The PDK used here is IHP SG13G2 with a modified .lib file: the timing, capacitance and power values were changed, while the .lef, .gds and wire RC files are unchanged. All results below are for the modified .lib, and differ from what the original PDK gives.

$ cat src/rtl/seq_mul_add.sv
// Operand-pair arithmetic leaf: registered a+b at accept, a*b via iterative shift-add
// (one multiplier bit per cycle), optional per-transaction two's-complement mode.
module seq_mul_add #(
  parameter  int WIDTH     = 8,
  parameter  int SIGNED_EN = 0,
  localparam int CNT_W     = $clog2(WIDTH) + 1
) (
  input  logic                 clk,
  input  logic                 rst,
  input  logic                 in_valid,
  output logic                 in_ready,
  input  logic [WIDTH-1:0]     in_a,
  input  logic [WIDTH-1:0]     in_b,
  input  logic                 signed_mode,
  output logic                 out_valid,
  input  logic                 out_ready,
  output logic [WIDTH:0]       out_sum,
  output logic [2*WIDTH-1:0]   out_product,
  output logic                 busy
);

  typedef enum logic [1:0] {IDLE, MUL, DONE} state_t;

  state_t               state;
  logic [WIDTH-1:0]     mcand, mplier;
  logic [2*WIDTH-1:0]   acc;
  logic [CNT_W-1:0]     cnt;
  logic                 neg;

  logic                 eff_mode;
  logic [WIDTH-1:0]     a_mag, b_mag, mpl_sh;
  logic [WIDTH:0]       sum_next;
  logic [2*WIDTH-1:0]   acc_next;
  logic                 last;

  assign eff_mode = (SIGNED_EN != 0) && signed_mode;

  // Magnitudes stay WIDTH-bit unsigned so -2^(W-1) maps to 2^(W-1) without overflow.
  assign a_mag = (eff_mode && in_a[WIDTH-1]) ? (~in_a + WIDTH'(1)) : in_a;
  assign b_mag = (eff_mode && in_b[WIDTH-1]) ? (~in_b + WIDTH'(1)) : in_b;

  assign sum_next = eff_mode ? ({in_a[WIDTH-1], in_a} + {in_b[WIDTH-1], in_b})
                             : ({1'b0, in_a} + {1'b0, in_b});

  assign mpl_sh   = mplier >> cnt;
  assign acc_next = acc + (mpl_sh[0] ? ({{WIDTH{1'b0}}, mcand} << cnt) : '0);
  assign last     = (cnt == CNT_W'(WIDTH - 1));

  always_ff @(posedge clk) begin
    if (rst) begin
      state       <= IDLE;
      in_ready    <= 1'b1;
      out_valid   <= 1'b0;
      busy        <= 1'b0;
      out_sum     <= '0;
      out_product <= '0;
      cnt         <= '0;
      acc         <= '0;
      mcand       <= '0;
      mplier      <= '0;
      neg         <= 1'b0;
    end else begin
      case (state)
        IDLE: if (in_valid) begin
          mcand    <= a_mag;
          mplier   <= b_mag;
          neg      <= eff_mode & (in_a[WIDTH-1] ^ in_b[WIDTH-1]);
          out_sum  <= sum_next;
          acc      <= '0;
          cnt      <= '0;
          in_ready <= 1'b0;
          busy     <= 1'b1;
          state    <= MUL;
        end
        MUL: begin
          acc <= acc_next;
          cnt <= cnt + CNT_W'(1);
          if (last) begin
            out_product <= neg ? (~acc_next + (2*WIDTH)'(1)) : acc_next;
            busy        <= 1'b0;
            out_valid   <= 1'b1;
            state       <= DONE;
          end
        end
        DONE: if (out_ready) begin
          out_valid <= 1'b0;
          in_ready  <= 1'b1;
          state     <= IDLE;
        end
        default: state <= IDLE;
      endcase
    end
  end

endmodule

$ cat config.mk
export PLATFORM = ihp-sg13g2
export DESIGN_NAME = seq_mul_add
export DESIGN_NICKNAME = d
export VERILOG_FILES = /design/src/rtl/seq_mul_add.sv
export SDC_FILE = /design/constraint.sdc
export NUM_CORES = 1
export LEC_CHECK = 0
export ABC_AREA = 1
export BUFFER_PORTS_ARGS = -buffer_cell sg13g2_buf_4
export CAP_MARGIN = 20
export CORE_MARGIN = 20
export CORE_UTILIZATION = 35
export DETAILED_ROUTE_END_ITERATION = 16
export LIB_FILES = /design/modified/sg13g2_stdcell_typ_1p20V_25C.lib
export PLACE_DENSITY_LB_ADDON = 0.3
export SYNTH_ARGS = -nofsm -noshare
export SYNTH_HDL_FRONTEND = slang
export SYNTH_SLANG_ARGS = --single-unit
$ cat constraint.sdc
create_clock -name clk -period 3.67 [get_ports clk]
set_input_delay 0.734 -clock clk [delete_from_list [all_inputs] [get_ports clk]]
set_output_delay 0.734 -clock clk [all_outputs]
set_load 0.02 [all_outputs]
$ cat ihp-sg13g2_excerpts/config.mk
# From ihp-sg13g2/config.mk (excerpt)
# A value set with ?= is a default, which the design's own settings replace.
export DONT_USE_CELLS += \
sg13g2_lgcp_1 \
sg13g2_sighold \
sg13g2_slgcp_1 \
sg13g2_dfrbp_2
export MIN_ROUTING_LAYER    ?= Metal2
export MAX_ROUTING_LAYER    ?= Metal5
$ cat ihp-sg13g2_excerpts/tech.lef
# From ihp-sg13g2/lef/sg13g2_tech.lef (excerpt)
LAYER Metal2
  TYPE ROUTING ;
  DIRECTION VERTICAL ;
  PITCH 0.48 ;
  WIDTH 0.20 ;
END Metal2
LAYER Metal3
  TYPE ROUTING ;
  DIRECTION HORIZONTAL ;
  PITCH 0.42 ;
  WIDTH 0.20 ;
END Metal3
LAYER Metal4
  TYPE ROUTING ;
  DIRECTION VERTICAL ;
  PITCH 0.48 ;
  WIDTH 0.20 ;
END Metal4
LAYER Metal5
  TYPE ROUTING ;
  DIRECTION HORIZONTAL ;
  PITCH 0.42 ;
  WIDTH 0.20 ;
END Metal5
# From ihp-sg13g2/lef/sg13g2_stdcell.lef (excerpt)
SITE CoreSite
  CLASS CORE ;
  SIZE 0.48 BY 3.78 ;
END CoreSite
$ cat ihp-sg13g2_excerpts/setRC.tcl
# From ihp-sg13g2/setRC.tcl (excerpt)
# kohm/um and pF/um, for estimates until the routed wires are extracted.
set_layer_rc -layer Metal2 -resistance 2.53519E-03 -capacitance 1.69121E-04
set_layer_rc -layer Metal3 -resistance 1.54329E-03 -capacitance 1.82832E-04
set_layer_rc -layer Metal4 -resistance 6.31424E-04 -capacitance 1.66454E-04
set_layer_rc -layer Metal5 -resistance 6.84051E-04 -capacitance 8.57431E-05
set_wire_rc -signal -resistance 2.07259E-03 -capacitance 1.73072E-04
set_wire_rc -clock -resistance 2.48603E-03 -capacitance 1.44812E-04
$ cat ihp-sg13g2_excerpts/modified/cells.lib
/* modified .lib: these are not the original PDK's values */
/* Excerpt of the modified library that the flow read. It holds, for a selection of cell families,
   the type with the most total area after synthesis of the first run. It also covers part of the
   worst setup path after synthesis of the first run. Some of that path's arcs have their delay
   table, with only the index points near the path's slews and loads. Of an arc's conditions, only
   those that set its delay on the path are kept. Further tables are examples, with their first few
   index points only. Other cells, attributes and tables are omitted. */
/* /design/modified/sg13g2_stdcell_typ_1p20V_25C.lib (modified) */
library (sg13g2_stdcell_typ_1p20V_25C) {
  delay_model : table_lookup;
  capacitive_load_unit (1,pf);
  leakage_power_unit : "1pW";
  time_unit : "1ns";
  voltage_unit : "1V";
  nom_voltage : 1.2;
  power_lut_template (POWER_7x7ds1) {
    variable_1 : input_transition_time;
    variable_2 : total_output_net_capacitance;
  }
  lu_table_template (TIMING_DELAY_7x7ds1) {
    variable_1 : input_net_transition;
    variable_2 : total_output_net_capacitance;
  }
  power_lut_template (passive_POWER_7x1ds1) {
    variable_1 : input_transition_time;
  }
  cell (sg13g2_a21oi_1) {
    area : 9.072;
    cell_leakage_power : 43.5013;
    pin (Y) {
      direction : "output";
      function : "!((A1*A2)+B1)";
      max_capacitance : 0.3;
      timing () {
        related_pin : "B1";
        timing_sense : negative_unate;
        timing_type : combinational;
        when : "(A1 * !A2)";
        cell_rise (TIMING_DELAY_7x7ds1) {
          index_1 ("0.0186, 0.0966");
          index_2 ("0.001, 0.0234, 0.039");
          values ( \
            "0.0384991, 0.154757, 0.23356", \
            "0.0621826, 0.185414, 0.264432" \
          );
        }
      }
      internal_power () {
        related_pin : "B1";
        rise_power (POWER_7x7ds1) {
          index_1 ("0.0186, 0.0966, 0.174");
          index_2 ("0.001, 0.0234, 0.039");
          values ( \
            "0.00189611, 0.00227442, 0.00223953", \
            "0.00184585, 0.00206401, 0.00210462", \
            "0.00197606, 0.00199928, 0.00204959" \
          );
        }
      }
    }
    pin (A1) {
      direction : "input";
      capacitance : 0.00340573;
    }
    pin (A2) {
      direction : "input";
      capacitance : 0.00344592;
    }
    pin (B1) {
      direction : "input";
      capacitance : 0.00325247;
    }
  }
  cell (sg13g2_and2_1) {
    area : 9.072;
    cell_leakage_power : 52.2918;
    pin (X) {
      direction : "output";
      function : "(A*B)";
      max_capacitance : 0.3;
      timing () {
        related_pin : "A";
        timing_sense : positive_unate;
        timing_type : combinational;
        cell_rise (TIMING_DELAY_7x7ds1) {
          index_1 ("0.0186, 0.0966");
          index_2 ("0.001, 0.0234");
          values ( \
            "0.0682864, 0.139134", \
            "0.101442, 0.173292" \
          );
        }
      }
    }
    pin (A) {
      direction : "input";
      capacitance : 0.00211032;
    }
    pin (B) {
      direction : "input";
      capacitance : 0.00210498;
    }
  }
  cell (sg13g2_buf_1) {
    area : 7.2576;
    cell_leakage_power : 70.6029;
    pin (X) {
      direction : "output";
      function : "A";
      max_capacitance : 0.3;
      timing () {
        related_pin : "A";
        timing_sense : positive_unate;
        timing_type : combinational;
        cell_rise (TIMING_DELAY_7x7ds1) {
          index_1 ("0.0186, 0.0966, 0.174");
          index_2 ("0.001, 0.0234, 0.039");
          values ( \
            "0.0442338, 0.10263, 0.141413", \
            "0.0738471, 0.132813, 0.171659", \
            "0.0923713, 0.151993, 0.190765" \
          );
        }
      }
    }
    pin (A) {
      direction : "input";
      capacitance : 0.00194652;
    }
  }
  cell (sg13g2_dfrbpq_1) {
    area : 48.9888;
    cell_leakage_power : 357.361;
    pin (Q) {
      direction : "output";
      function : "IQ";
      max_capacitance : 0.3;
      timing () {
        related_pin : "CLK";
        timing_sense : non_unate;
        timing_type : rising_edge;
        cell_rise (TIMING_DELAY_7x7ds1) {
          index_1 ("0.0186, 0.0966, 0.174");
          index_2 ("0.001, 0.0234, 0.039");
          values ( \
            "0.121923, 0.172814, 0.2066", \
            "0.151229, 0.202568, 0.236445", \
            "0.171251, 0.222495, 0.256363" \
          );
        }
      }
    }
    pin (CLK) {
      direction : "input";
      capacitance : 0.00265889;
      internal_power () {
        rise_power (passive_POWER_7x1ds1) {
          index_1 ("0.0186, 0.0966, 0.174");
          values ( \
            "0.0082851, 0.00799537, 0.00801517" \
          );
        }
      }
    }
    pin (D) {
      direction : "input";
      capacitance : 0.00136284;
    }
    pin (RESET_B) {
      direction : "input";
      capacitance : 0.00488319;
    }
    ff (IQ,IQN) {
      clear : "RESET_B'";
      clocked_on : "CLK";
      next_state : "D";
    }
  }
  cell (sg13g2_inv_1) {
    area : 5.4432;
    cell_leakage_power : 31.5016;
    pin (Y) {
      direction : "output";
      function : "!(A)";
      max_capacitance : 0.3;
      timing () {
        related_pin : "A";
        timing_sense : negative_unate;
        timing_type : combinational;
        cell_fall (TIMING_DELAY_7x7ds1) {
          index_1 ("0.0186, 0.0966");
          index_2 ("0.001, 0.0234");
          values ( \
            "0.012328, 0.0447319", \
            "0.0246042, 0.073067" \
          );
        }
      }
    }
    pin (A) {
      direction : "input";
      capacitance : 0.00283878;
    }
  }
  cell (sg13g2_mux2_1) {
    area : 18.144;
    cell_leakage_power : 91.1454;
    pin (X) {
      direction : "output";
      function : "(!S*A0)+(S*A1)";
      max_capacitance : 0.3;
      timing () {
        related_pin : "A0";
        timing_sense : positive_unate;
        timing_type : combinational;
        cell_rise (TIMING_DELAY_7x7ds1) {
          index_1 ("0.0186, 0.0966, 0.174");
          index_2 ("0.001, 0.0234");
          values ( \
            "0.06221, 0.117818", \
            "0.0901744, 0.146045", \
            "0.109204, 0.165778" \
          );
        }
      }
    }
    pin (A0) {
      direction : "input";
      capacitance : 0.00278055;
    }
    pin (A1) {
      direction : "input";
      capacitance : 0.00288461;
    }
    pin (S) {
      direction : "input";
      capacitance : 0.00505031;
    }
  }
  cell (sg13g2_nand2_1) {
    area : 7.2576;
    cell_leakage_power : 50.3723;
    pin (Y) {
      direction : "output";
      function : "!(A*B)";
      max_capacitance : 0.3;
      timing () {
        related_pin : "A";
        timing_sense : negative_unate;
        timing_type : combinational;
        cell_rise (TIMING_DELAY_7x7ds1) {
          index_1 ("0.0186, 0.0966");
          index_2 ("0.001, 0.0234");
          values ( \
            "0.0195375, 0.0746999", \
            "0.0375868, 0.111381" \
          );
        }
      }
    }
    pin (A) {
      direction : "input";
      capacitance : 0.00314566;
    }
    pin (B) {
      direction : "input";
      capacitance : 0.00324615;
    }
  }
  cell (sg13g2_nor2_1) {
    area : 7.2576;
    cell_leakage_power : 34.8279;
    pin (Y) {
      direction : "output";
      function : "!(A+B)";
      max_capacitance : 0.3;
      timing () {
        related_pin : "B";
        timing_sense : negative_unate;
        timing_type : combinational;
        cell_fall (TIMING_DELAY_7x7ds1) {
          index_1 ("0.0186, 0.0966, 0.174");
          index_2 ("0.001, 0.0234");
          values ( \
            "0.0149183, 0.0501436", \
            "0.0293736, 0.0814511", \
            "0.0370896, 0.104827" \
          );
        }
      }
      internal_power () {
        related_pin : "B";
        rise_power (POWER_7x7ds1) {
          index_1 ("0.0186, 0.0966");
          index_2 ("0.001, 0.0234, 0.039");
          values ( \
            "0.00203968, 0.00242118, 0.00242347", \
            "0.00196351, 0.00218989, 0.00222233" \
          );
        }
      }
    }
    pin (A) {
      direction : "input";
      capacitance : 0.00270621;
    }
    pin (B) {
      direction : "input";
      capacitance : 0.00259796;
    }
  }
  cell (sg13g2_o21ai_1) {
    area : 9.072;
    cell_leakage_power : 50.656;
    pin (Y) {
      direction : "output";
      function : "!((A1+A2)*B1)";
      max_capacitance : 0.3;
      timing () {
        related_pin : "A2";
        timing_sense : negative_unate;
        timing_type : combinational;
        cell_fall (TIMING_DELAY_7x7ds1) {
          index_1 ("0.0186, 0.0966, 0.174");
          index_2 ("0.001, 0.0234");
          values ( \
            "0.0361766, 0.122979", \
            "0.0575604, 0.155242", \
            "0.0692496, 0.18184" \
          );
        }
      }
    }
    pin (A1) {
      direction : "input";
      capacitance : 0.00414701;
    }
    pin (A2) {
      direction : "input";
      capacitance : 0.00410894;
    }
    pin (B1) {
      direction : "input";
      capacitance : 0.00394784;
    }
  }
  cell (sg13g2_or2_1) {
    area : 9.072;
    cell_leakage_power : 42.5112;
    pin (X) {
      direction : "output";
      function : "(A+B)";
      max_capacitance : 0.3;
      timing () {
        related_pin : "A";
        timing_sense : positive_unate;
        timing_type : combinational;
        cell_rise (TIMING_DELAY_7x7ds1) {
          index_1 ("0.0186, 0.0966");
          index_2 ("0.001, 0.0234, 0.039");
          values ( \
            "0.0636944, 0.138245, 0.187325", \
            "0.105689, 0.180832, 0.229971" \
          );
        }
      }
    }
    pin (A) {
      direction : "input";
      capacitance : 0.00306125;
    }
    pin (B) {
      direction : "input";
      capacitance : 0.00284843;
    }
  }
  cell (sg13g2_tiehi) {
    area : 7.2576;
    cell_leakage_power : 29.6137;
    pin (L_HI) {
      direction : "output";
      function : "1";
    }
  }
  cell (sg13g2_xnor2_1) {
    area : 14.5152;
    cell_leakage_power : 75.9591;
    pin (Y) {
      direction : "output";
      function : "!(A^B)";
      max_capacitance : 0.3;
      timing () {
        related_pin : "A";
        timing_sense : positive_unate;
        timing_type : combinational;
        when : "B";
        cell_rise (TIMING_DELAY_7x7ds1) {
          index_1 ("0.0186, 0.0966");
          index_2 ("0.001, 0.0234");
          values ( \
            "0.0481304, 0.092996", \
            "0.0685806, 0.114096" \
          );
        }
      }
    }
    pin (A) {
      direction : "input";
      capacitance : 0.0062964;
    }
    pin (B) {
      direction : "input";
      capacitance : 0.00569891;
    }
  }
}
The following results are with the modified .lib, not the original.
Use of the excerpt's cells after synthesis of the first run
- instances and area (library cell ; number ; total area (sq um)):
    dfrbpq_1 ; 66 ; 3233.3
    nor2_1 ; 163 ; 1183.0
    a21oi_1 ; 37 ; 335.7
    inv_1 ; 47 ; 255.8
    xnor2_1 ; 15 ; 217.7
    buf_1 ; 17 ; 123.4
    and2_1 ; 13 ; 117.9
    mux2_1 ; 6 ; 108.9
    nand2_1 ; 12 ; 87.1
    o21ai_1 ; 2 ; 18.1
    or2_1 ; 2 ; 18.1
    tiehi ; 1 ; 7.3
    types not in the excerpt (20) ; 154 ; 1846.4
    all cells ; 535 ; 7552.7

Cell delays on the worst setup path before layout of the first run
No wires, ideal clock.
- path kind: input to register
- input arrival: 0.7340 ns
- arcs (library cell ; arc ; edge in and out ; input transition (ns) ; load capacitance (pF) ; cell delay (ns) ; output arrival (ns)):
    xnor2_1 ; A -> Y ; rise -> rise ; 0.0000 ; 0.0048 ; 0.0508 ; 0.7848
    nor2_1 ; B -> Y ; rise -> fall ; 0.0449 ; 0.0059 ; 0.0287 ; 0.8135
    a21oi_1 ; B1 -> Y ; fall -> rise ; 0.0220 ; 0.0048 ; 0.0592 ; 0.8726
    nor2_1 ; B -> Y ; rise -> fall ; 0.0582 ; 0.0059 ; 0.0318 ; 0.9044
    a21oi_1 ; B1 -> Y ; fall -> rise ; 0.0231 ; 0.0048 ; 0.0595 ; 0.9639
    nor2_1 ; B -> Y ; rise -> fall ; 0.0583 ; 0.0059 ; 0.0318 ; 0.9958
    a21oi_1 ; B1 -> Y ; fall -> rise ; 0.0231 ; 0.0048 ; 0.0595 ; 1.0553
    nor2_1 ; B -> Y ; rise -> fall ; 0.0583 ; 0.0059 ; 0.0318 ; 1.0871
    a21oi_1 ; B1 -> Y ; fall -> rise ; 0.0231 ; 0.0048 ; 0.0595 ; 1.1466
    nor2_1 ; B -> Y ; rise -> fall ; 0.0583 ; 0.0059 ; 0.0318 ; 1.1784
    a21oi_1 ; B1 -> Y ; fall -> rise ; 0.0231 ; 0.0101 ; 0.0870 ; 1.2654
    o21ai_1 ; A2 -> Y ; rise -> fall ; 0.0955 ; 0.0088 ; 0.0914 ; 1.3569
    a21oi_1 ; B1 -> Y ; fall -> rise ; 0.0673 ; 0.0029 ; 0.0634 ; 1.4203
    inv_1 ; A -> Y ; rise -> fall ; 0.0514 ; 0.0033 ; 0.0216 ; 1.4419
    a22oi_1 ; B2 -> Y ; fall -> rise ; 0.0144 ; 0.0027 ; 0.0498 ; 1.4916
    nor2_1 ; B -> Y ; rise -> fall ; 0.0555 ; 0.0014 ; 0.0225 ; 1.5141
- arrival: 1.5141 ns
- required time: 3.5776 ns
- slack: 2.0635 ns

The following results are with the modified .lib, not the original.
==> parameters.txt, run 1 <==
Parameter                              Value

Setup path
  Slowest cell on crit path ... sg13g2_dfrbpq_1
  Element type at the critical path start ... flop
  Critical path's most frequent cell ... sg13g2_nor2b_2
  Req. time, crit path ... 3820 ps
  Largest fanout of any net on the critical path ... 8
  Kind of end point of the critical path ... flop
  Crit path arrival time ... 1900 ps
  Highest cell delay on the worst timing path ... 220 ps
  Worst setup path category ... reg -> reg

Power
  Share of power burned in the clock network ... 0.528
  Share of power burned in combinational logic ... 0.091
  Cell internal power dissipation ... 1.65 mW
  Net Switching ... 367 µW
  Fraction of power spent switching nets ... 0.182
  Reg power frac ... 0.381
  Leakage power of the design ... 398 nW
  Cell area power density ... 213 mW/mm²
  Largest voltage drop on the vdd net ... 3370 µV

Place
  Detailed placement HPWL ... 10,900 µm
  Pre-CTS setup slack ... 1820 ps
  Gp weighted congestion ... 0.520
  Count of buffers inserted at the top-level ports ... 47

Synth
  Cell area after synthesis ... 0.00755 mm²
  Post-synthesis compound-gate area fraction ... 0.0828
  Mux contribution to synthesized area ... 0.0144
  Post-synthesis area per instance ... 14.1 µm²
  Seq/Total Area, Yosys ... 0.428
  Library cell occupying the most area in the post-synthesis netlist ... sg13g2_dfrbpq_1
  Number of cells produced by synthesis ... 535
  Top-area cell type share of the netlist area ... 0.428
  Most instantiated flip-flop cell in the synthesis netlist ... sg13g2_dfrbpq_1
  Xor and xnor area share after synthesis ... 0.0404
  Most instantiated cells after synthesis ... sg13g2_nor2_1 (163), sg13g2_dfrbpq_1 (66), sg13g2_inv_1 (47)
  Distinct cells, synth ... 32
  Synthesis-stage register bit count ... 66
  Syn. warnings ... 1
  Leading cell type by number of instances after synthesis ... sg13g2_nor2_1
  Leading cell types by total area after synthesis ... sg13g2_dfrbpq_1 (43%), sg13g2_nor2_1 (16%), sg13g2_nor3_1 (5.3%)
  Share of synthesized cell area in and, or, nand and nor gates ... 0.361
  Largest family of logic cells by synthesized area ... simple AND/OR/NAND/NOR gates

Global route
  Via count of the first global-routing pass ... 3,739
  Wire length of the first global-routing pass ... 21,900 µm
  All-layer global routing usage ... 0.0544
  Pin count of the biggest net entering global routing ... 17
  Antenna violations before repair ... 0
  Overflow after GRT ... 0

CTS
  Post-CTS Setup Bufs ... 0
  Number of CTS-inserted buffers ... 17
  Clock slew seen by the registers of the worst setup and hold paths ... 20 ps
  CTS tree ... built
  Clock latency on the worst-skew pair ... 240 ps
  Number of gates resized after CTS ... 0
  Library cell used as clock root buffer ... sg13g2_buf_8
  Number of hold buffers added after cts ... 0
  Longest Clk Path Bufs ... 2
  Clock sink count ... 66
  Depth of the CTS H-tree ... 4

Min path
  Path type of the worst min-delay path ... reg -> reg

STA
  Unrepaired setup endpoints after global routing ... false
  Total count of max-transition violations in the final report ... 0
  Worst relative slew slack ... 0.907
  Final setup violation count ... 0
  Setup TNS ... 0 ps
  Share of the clock period used by the worst path ... 0.479
  Max Freq ... 569 MHz
  Hold Violations, Final ... 0
  Number of max-fanout violations in the final report ... 1
  Maximum clock skew at final layout ... 7.63 ps
  Worst setup margin ... 1910 ps
  Slew @ Worst Pin ... 233 ps
  Minimum clock period ... 1760 ps

Floorplanning
  Die area ... 0.0349 mm²
  Number of well-tap cells placed ... 0
  Area of the core ... 0.0210 mm²
  Vertical extent of the die ... 187 µm
  Site Rows ... 38
  I/O pin count ... 49
  Die W ... 187 µm
  Starting density of the core ... 0.359

Routing
  Detailed-routing wirelength on Metal2 ... 7170 µm
  Wire length per cell ... 19.5 µm
  Number of DRC markers after the initial detailed-route iteration ... 121
  Antenna-violating nets left ... 0
  WL Metal4 ... 166 µm
  Total number of vias ... 3,569
  Number of iterations in the first detailed-routing pass ... 4
  DRC viols ... 0
  Avg Vias per Cell ... 5.22
  Total length of routed wires ... 13,300 µm
  Metal3 wire length ... 6010 µm

Layout
  Fraction of final layout cells sized beyond drive strength 1 ... 0.193
  Fillers ... 1,318
  Final #Nets ... 693
  Area Overhead vs Synth ... 25.6%
  Register area ... 0.00323 mm²
  Diode insertion count for antenna repair ... 0
  Multi-input logic area ... 0.00377 mm²

Run status
  Violations in the final reports ... fanout limit
  Run status ... finished, violations left

Run
  Max-capacitance violation count ... 0
## cells by family after synthesis
family          count (synthesis)
compound gates                 62
flops                          66
xor+xnor                       21
simple gates                  306
buf+inv                        73
mux                             6
other cells                     1
## metal layers
layer,track usage,part of all wire
Metal4,0,0.012
Metal3,0.0923,0.45
Metal2,0.129,0.54
Metal5,0,0
## cells in the final DEF, fill, tap and decap left out, types with 13 or more instances in the layout
master | synthesis | layout
sg13g2_nor2_2 | 15 | 15
sg13g2_tiehi | 1 | 66
sg13g2_buf_4 | 2 | 47
sg13g2_nor3_1 | 44 | 44
sg13g2_nor3_2 | 18 | 18
sg13g2_inv_1 | 47 | 61
sg13g2_a21oi_1 | 37 | 37
sg13g2_and2_1 | 13 | 13
sg13g2_a22oi_1 | 17 | 17
sg13g2_nor2b_2 | 24 | 24
sg13g2_buf_1 | 17 | 30
sg13g2_dfrbpq_1 | 66 | 66
sg13g2_nor2_1 | 163 | 163
sg13g2_buf_16 | 1 | 16
sg13g2_xnor2_1 | 15 | 15
## critical path, delay by kind of cell, from the launching register on
kind                   cells  cell delay, ps
buffers and inverters      3             350
and+or+nand+nor           25            1110
DFF                        1             220
## state kept, by name, summed over array words and instances, names as in the netlist
| signal | flops |
|---|---|
| acc | 16 |
| out_product | 16 |
| out_sum | 9 |
| mcand | 8 |
| mplier | 8 |
| cnt | 4 |
| state | 2 |
| busy | 1 |
| in_ready | 1 |
| out_valid | 1 |
## cell type report
class | instances | area share
clock buffer | 17 | 0.0790
inverter | 49 | 0.0296
tie | 66 | 0.0505
sequential | 66 | 0.341
multi-input combinational | 395 | 0.397
clock inverter | 14 | 0.00803
timing repair buffer | 77 | 0.0949
## final timing paths
kind         slack, ps      from  depth (start not counted)         endpoint
max               1910    cnt[0]                         28  out_product[15]
max reg2reg       1910    cnt[0]                         28  out_product[15]
min                220  mcand[0]                          2         mcand[0]
min reg2reg        220  mcand[0]                          2         mcand[0]
## per-stage QoR
| stage | hold WS [ps] | instance area [µm²] | total power, mW | std cells | utilization |
|---|---|---|---|---|---|
| after floorplan | 202 | 8030 | 0.904 | 600 | - |
| after global placement | 217 | 8660 | 0.953 | 653 | 0.412 |
| after detailed placement | 215 | 8660 | 0.958 | 653 | 0.412 |
| after CTS | 221 | 9490 | 2.04 | 684 | 0.451 |
| after global routing | 233 | 9490 | 2.10 | 684 | 0.451 |
| final | 220 | 9490 | 2.02 | 684 | 0.451 |
## power groups by stage
stage          sequential, mW  combinational (mW)  clock (mW)
5_1_grt                 0.771               0.204        1.12
2_1_floorplan           0.776               0.128           0
3_3_place_gp            0.774               0.179           0
4_1_cts                 0.770               0.183        1.09
3_5_place_dp            0.775               0.183           0
6_report                0.769               0.183        1.07
Power figures use the tool's default switching activity.
==> run 2, diff against run 1 <==
==> constraint.sdc (replaced) <==
create_clock -name clk -period 1.8 [get_ports clk]
set_input_delay 0.36 -clock clk [delete_from_list [all_inputs] [get_ports clk]]
set_output_delay 0.36 -clock clk [all_outputs]
set_load 0.02 [all_outputs]
The following results are with the modified .lib, not the original.
==> run 2 against run 1 <==
The flow still finishes with violations (fanout limit). Utilization rose by 0.12 points. Largest power group unchanged. Design area rose by 0.27%. Routed wire length rose by 2.6%. Critical endpoint unchanged. Critical path type unchanged.
==> parameters.txt, run 2 (synthesized netlist as in run 1, its figures left out) <==
Parameter                              Value

Floorplanning
  Die W ... 187 µm
  Number of well-tap cells placed ... 0
  Die area ... 0.0349 mm²
  Site Rows ... 38
  Starting density of the core ... 0.359
  I/O pin count ... 49
  Vertical extent of the die ... 187 µm
  Area of the core ... 0.0210 mm²

STA
  Max Freq ... 615 MHz
  Total count of max-transition violations in the final report ... 0
  Hold Violations, Final ... 0
  Share of the clock period used by the worst path ... 0.903
  Number of max-fanout violations in the final report ... 1
  Unrepaired setup endpoints after global routing ... false
  Final setup violation count ... 0
  Maximum clock skew at final layout ... 7.75 ps
  Minimum clock period ... 1630 ps
  Setup TNS ... 0 ps
  Worst relative slew slack ... 0.877
  Slew @ Worst Pin ... 309 ps
  Fin Hold WS ... 222 ps

Global route
  Via count of the first global-routing pass ... 3,762
  All-layer global routing usage ... 0.0559
  Wire length of the first global-routing pass ... 22,400 µm
  Antenna violations before repair ... 0
  Overflow after GRT ... 0
  Pin count of the biggest net entering global routing ... 17

Routing
  Detailed-routing wirelength on Metal2 ... 7500 µm
  Wire length per cell ... 19.9 µm
  Total length of routed wires ... 13,700 µm
  Metal3 wire length ... 6040 µm
  Number of DRC markers after the initial detailed-route iteration ... 131
  Antenna-violating nets left ... 0
  WL Metal4 ... 142 µm
  Total number of vias ... 3,555
  Number of iterations in the first detailed-routing pass ... 4
  DRC viols ... 0
  Avg Vias per Cell ... 5.17

CTS
  Number of CTS-inserted buffers ... 17
  Clock sink count ... 66
  Library cell used as clock root buffer ... sg13g2_buf_8
  Depth of the CTS H-tree ... 4
  Clock latency on the worst-skew pair ... 240 ps
  Clock slew seen by the registers of the worst setup and hold paths ... 20 ps
  CTS tree ... built
  Number of hold buffers added after cts ... 0
  Number of gates resized after CTS ... 0
  Post-CTS Setup Bufs ... 0
  Longest Clk Path Bufs ... 2

Power
  Cell internal power dissipation ... 3.37 mW
  Leakage power of the design ... 398 nW
  Fraction of power spent switching nets ... 0.185
  Cell area power density ... 435 mW/mm²
  Largest voltage drop on the vdd net ... 5900 µV
  Share of power burned in the clock network ... 0.530
  Share of power burned in combinational logic ... 0.091
  Reg power frac ... 0.379
  Net Switching ... 766 µW

Place
  Detailed placement HPWL ... 11,000 µm
  Area after detailed placement ... 0.00869 mm²
  Gp weighted congestion ... 0.518
  Count of buffers inserted at the top-level ports ... 47
  Instance count after placement with tap cells included ... 656

Layout
  Area Overhead vs Synth ... 25.9%
  Diode insertion count for antenna repair ... 0
  Cell area after layout ... 0.00951 mm²
  Fraction of final layout cells sized beyond drive strength 1 ... 0.195
  Largest registers ... acc x16, out_product x16, out_sum x9
  Final #Nets ... 696
  Commonest cells after routing, fill and taps aside ... sg13g2_nor2_1 (163), sg13g2_tiehi (66), sg13g2_dfrbpq_1 (65), sg13g2_inv_1 (61), sg13g2_buf_4 (47)
  Most common cell after layout, fill and taps aside ... sg13g2_nor2_1
  Final Non-Filler Cells ... 687

Setup path
  Slowest cell on crit path ... sg13g2_dfrbpq_1
  Largest fanout of any net on the critical path ... 8
  Req. time, crit path ... 1950 ps
  Highest cell delay on the worst timing path ... 210 ps
  Crit path arrival time ... 1770 ps
  Worst setup path category ... reg -> reg
  Critical path's most frequent cell ... sg13g2_nor2b_2
  Kind of end point of the critical path ... flop
  Element type at the critical path start ... flop

Run
  Max-capacitance violation count ... 0

Min path
  Path type of the worst min-delay path ... reg -> reg

Run status
  Violations in the final reports ... fanout limit
  Run status ... finished, violations left
[run 2: cell types whose count changed in the layout (fill, tap and decap cells not counted), sizes merged]
| cell | delta |
|---|---|
| buf | +3 |
[run 2: final cells by class]
cell class / instances / area, µm²
clock buffers: 17 / 749
clock inverters: 14 / 76.2
fillers: 1313 / 11500
inverters: 49 / 281
multi-input cells: 395 / 3770
flip-flops and latches: 66 / 3240
tie cells: 66 / 479
repair buffers: 80 / 924
[run 2: path summary, 6_finish.rpt]
path,startpoint,endpoint,slack [ps],cells past startpoint
hold / removal,out_product[6],out_product[6],220,2
setup / recovery,cnt[1],out_product[15],170,28
setup reg to reg,cnt[1],out_product[15],170,28
hold reg to reg,out_product[6],out_product[6],220,2
[run 2: through the flow]
stage | utilization | worst slack, ps | total power, mW
after floorplan | - | 452 | 1.84
after global placement | 0.413 | 144 | 1.95
after detailed placement | 0.413 | 121 | 1.96
after CTS | 0.452 | 117 | 4.18
after global routing | 0.452 | 30.4 | 4.28
final | 0.452 | 174 | 4.14
[run 2: power by group through the flow]
| stage | Clock (mW) | Sequential, mW | Combinational, mW |
|---|---|---|---|
| 6_report | 2.19 | 1.57 | 0.376 |
| 5_1_grt | 2.29 | 1.57 | 0.421 |
| 3_5_place_dp | 0 | 1.58 | 0.375 |
| 4_1_cts | 2.23 | 1.57 | 0.377 |
| 3_3_place_gp | 0 | 1.58 | 0.367 |
| 2_1_floorplan | 0 | 1.58 | 0.261 |
[run 2: critical path: cells and delay by family, from the launching register on]
family | cells | cell delay, ps
and+or+nand+nor | 25 | 1100
buffers and inverters | 3 | 230
DFF | 1 | 210
[run 2: routing by layer]
| layer | global-route usage | vias up | part of all wire |
|---|---|---|---|
| Metal4 | 0 | 2 | 0.010 |
| Metal1 | - | 1998 | - |
| Metal2 | 0.135 | 1521 | 0.55 |
| Metal5 | 0 | - | 0.00051 |
| Metal3 | 0.0927 | 34 | 0.44 |
==> run 3, diff against run 2 <==
==> constraint.sdc (replaced) <==
create_clock -name clk -period 1.8 [get_ports clk]
set_input_delay 0.27 -clock clk [delete_from_list [all_inputs] [get_ports clk]]
set_output_delay 0.27 -clock clk [all_outputs]
set_load 0.02 [all_outputs]
The following results are with the modified .lib, not the original.
==> run 3 against run 2 <==
The flow still finishes with violations (fanout limit). Setup slack got worse by 22 ps. Register-to-register slack got worse by 20 ps. Power decreased by 0.11%. Highest routed layer is now Metal4. Die area unchanged. Utilization about the same. Critical path depth unchanged. Sequential cell count unchanged.
==> parameters.txt, run 3 (synthesized netlist as in run 1, its figures left out) <==
Parameter                              Value

Setup path
  Largest fanout of any net on the critical path ... 7
  Worst setup path category ... reg -> reg
  Highest cell delay on the worst timing path ... 160 ps
  Crit path arrival time ... 1800 ps
  Slowest cell on crit path ... sg13g2_dfrbpq_1
  Req. time, crit path ... 1950 ps
  Kind of end point of the critical path ... flop
  Element type at the critical path start ... flop
  Critical path's most frequent cell ... sg13g2_nor2b_2

Min path
  Path type of the worst min-delay path ... in -> reg

Floorplanning
  Site Rows ... 38
  Number of well-tap cells placed ... 0
  Vertical extent of the die ... 187 µm
  Die area ... 0.0349 mm²
  Area of the core ... 0.0210 mm²
  I/O pin count ... 49
  Die W ... 187 µm
  Starting density of the core ... 0.359

STA
  Minimum clock period ... 1650 ps
  Worst relative slew slack ... 0.884
  Number of max-fanout violations in the final report ... 1
  Total count of max-transition violations in the final report ... 0
  Hold Violations, Final ... 0
  Maximum clock skew at final layout ... 4.65 ps
  Final setup violation count ... 0
  Max Freq ... 607 MHz
  Unrepaired setup endpoints after global routing ... false
  Slew @ Worst Pin ... 290 ps
  Share of the clock period used by the worst path ... 0.915
  Setup TNS ... 0 ps

Run status
  Run status ... finished, violations left
  Violations in the final reports ... fanout limit

Power
  Cell area power density ... 434 mW/mm²
  Largest voltage drop on the vdd net ... 7610 µV
  Leakage power of the design ... 399 nW

CTS
  Library cell used as clock root buffer ... sg13g2_buf_8
  Number of CTS-inserted buffers ... 17
  Post-CTS Setup Bufs ... 0
  Number of gates resized after CTS ... 0
  Clock sink count ... 66
  Number of hold buffers added after cts ... 0
  Longest Clk Path Bufs ... 2
  CTS tree ... built
  Depth of the CTS H-tree ... 4
  Clock slew seen by the registers of the worst setup and hold paths ... 20 ps
  Clock latency on the worst-skew pair ... 240 ps

Routing
  Number of iterations in the first detailed-routing pass ... 4
  Avg Vias per Cell ... 5.16
  Total length of routed wires ... 13,500 µm
  Antenna-violating nets left ... 0
  DRC viols ... 0
  Total number of vias ... 3,551
  Number of DRC markers after the initial detailed-route iteration ... 102
  Wire length per cell ... 19.6 µm

Layout
  Fraction of final layout cells sized beyond drive strength 1 ... 0.195
  Layout Utilization ... 0.453
  Diode insertion count for antenna repair ... 0
  Largest registers ... acc x16, out_product x16, out_sum x9
  Final #Nets ... 697
  Area Overhead vs Synth ... 26.0%
  Commonest cells after routing, fill and taps aside ... sg13g2_nor2_1 (163), sg13g2_dfrbpq_1 (66), sg13g2_tiehi (66), sg13g2_inv_1 (61), sg13g2_buf_4 (47)
  Most common cell after layout, fill and taps aside ... sg13g2_nor2_1

Place
  Gp weighted congestion ... 0.521
  Detailed placement HPWL ... 11,000 µm
  Count of buffers inserted at the top-level ports ... 47

Global route
  Via count of the first global-routing pass ... 3,712
  Pin count of the biggest net entering global routing ... 17
  All-layer global routing usage ... 0.0550
  Antenna violations before repair ... 0
  Wire length of the first global-routing pass ... 21,900 µm
  Overflow after GRT ... 0

Run
  Max-capacitance violation count ... 0
[run 3: final timing paths]
check	start	to	slack [ps]	cells after the start
max	cnt[0]	out_product[15]	150	28
max reg2reg	cnt[0]	out_product[15]	150	28
min	rst	state[1]	150	2
min reg2reg	mplier[4]	mplier[4]	220	2
[run 3: through the flow]
step | cell area (µm²) | std cells | worst slack [ps] | power, mW | hold slack (ps)
3_3_place_gp | 8690 | 657 | 176 | 1.95 | 216
6_report | 9520 | 688 | 152 | 4.13 | 153
4_1_cts | 9520 | 688 | 130 | 4.17 | 139
5_1_grt | 9520 | 688 | 8.67 | 4.27 | 138
3_5_place_dp | 8690 | 657 | 127 | 1.96 | 216
2_1_floorplan | 8030 | 600 | 452 | 1.84 | 202
[run 3: power breakdown]
part	total (mW)	internal [mW]	switching, mW
sequential	1.57	1.54	0.0245
clock	2.19	1.67	0.520
combinational	0.376	0.160	0.216
[run 3: cell type report]
type	instances	area [µm²]
multi-input cells	395	3770
fillers	1296	11500
inverters	49	281
flip-flops and latches	66	3230
clock buffers	17	749
clock inverters	14	76.2
tie cells	66	479
repair buffers	81	933
[run 3: critical path, delay by kind of cell (launching register included)]
family | cells | cell delay [ps]
buffers and inverters | 3 | 270
and+or+nand+nor | 25 | 1160
DFF | 1 | 160
[run 3: layer usage]
metal | global-route usage | wire length [µm] | part of all wire | up-vias
Metal2 | 0.136 | 7160 | 0.53 | 1509
Metal3 | 0.0895 | 6070 | 0.45 | 45
Metal4 | 0 | 249 | 0.018 | 0
Metal1 | - | - | - | 1997
Metal5 | 0 | 0 | 0 | -
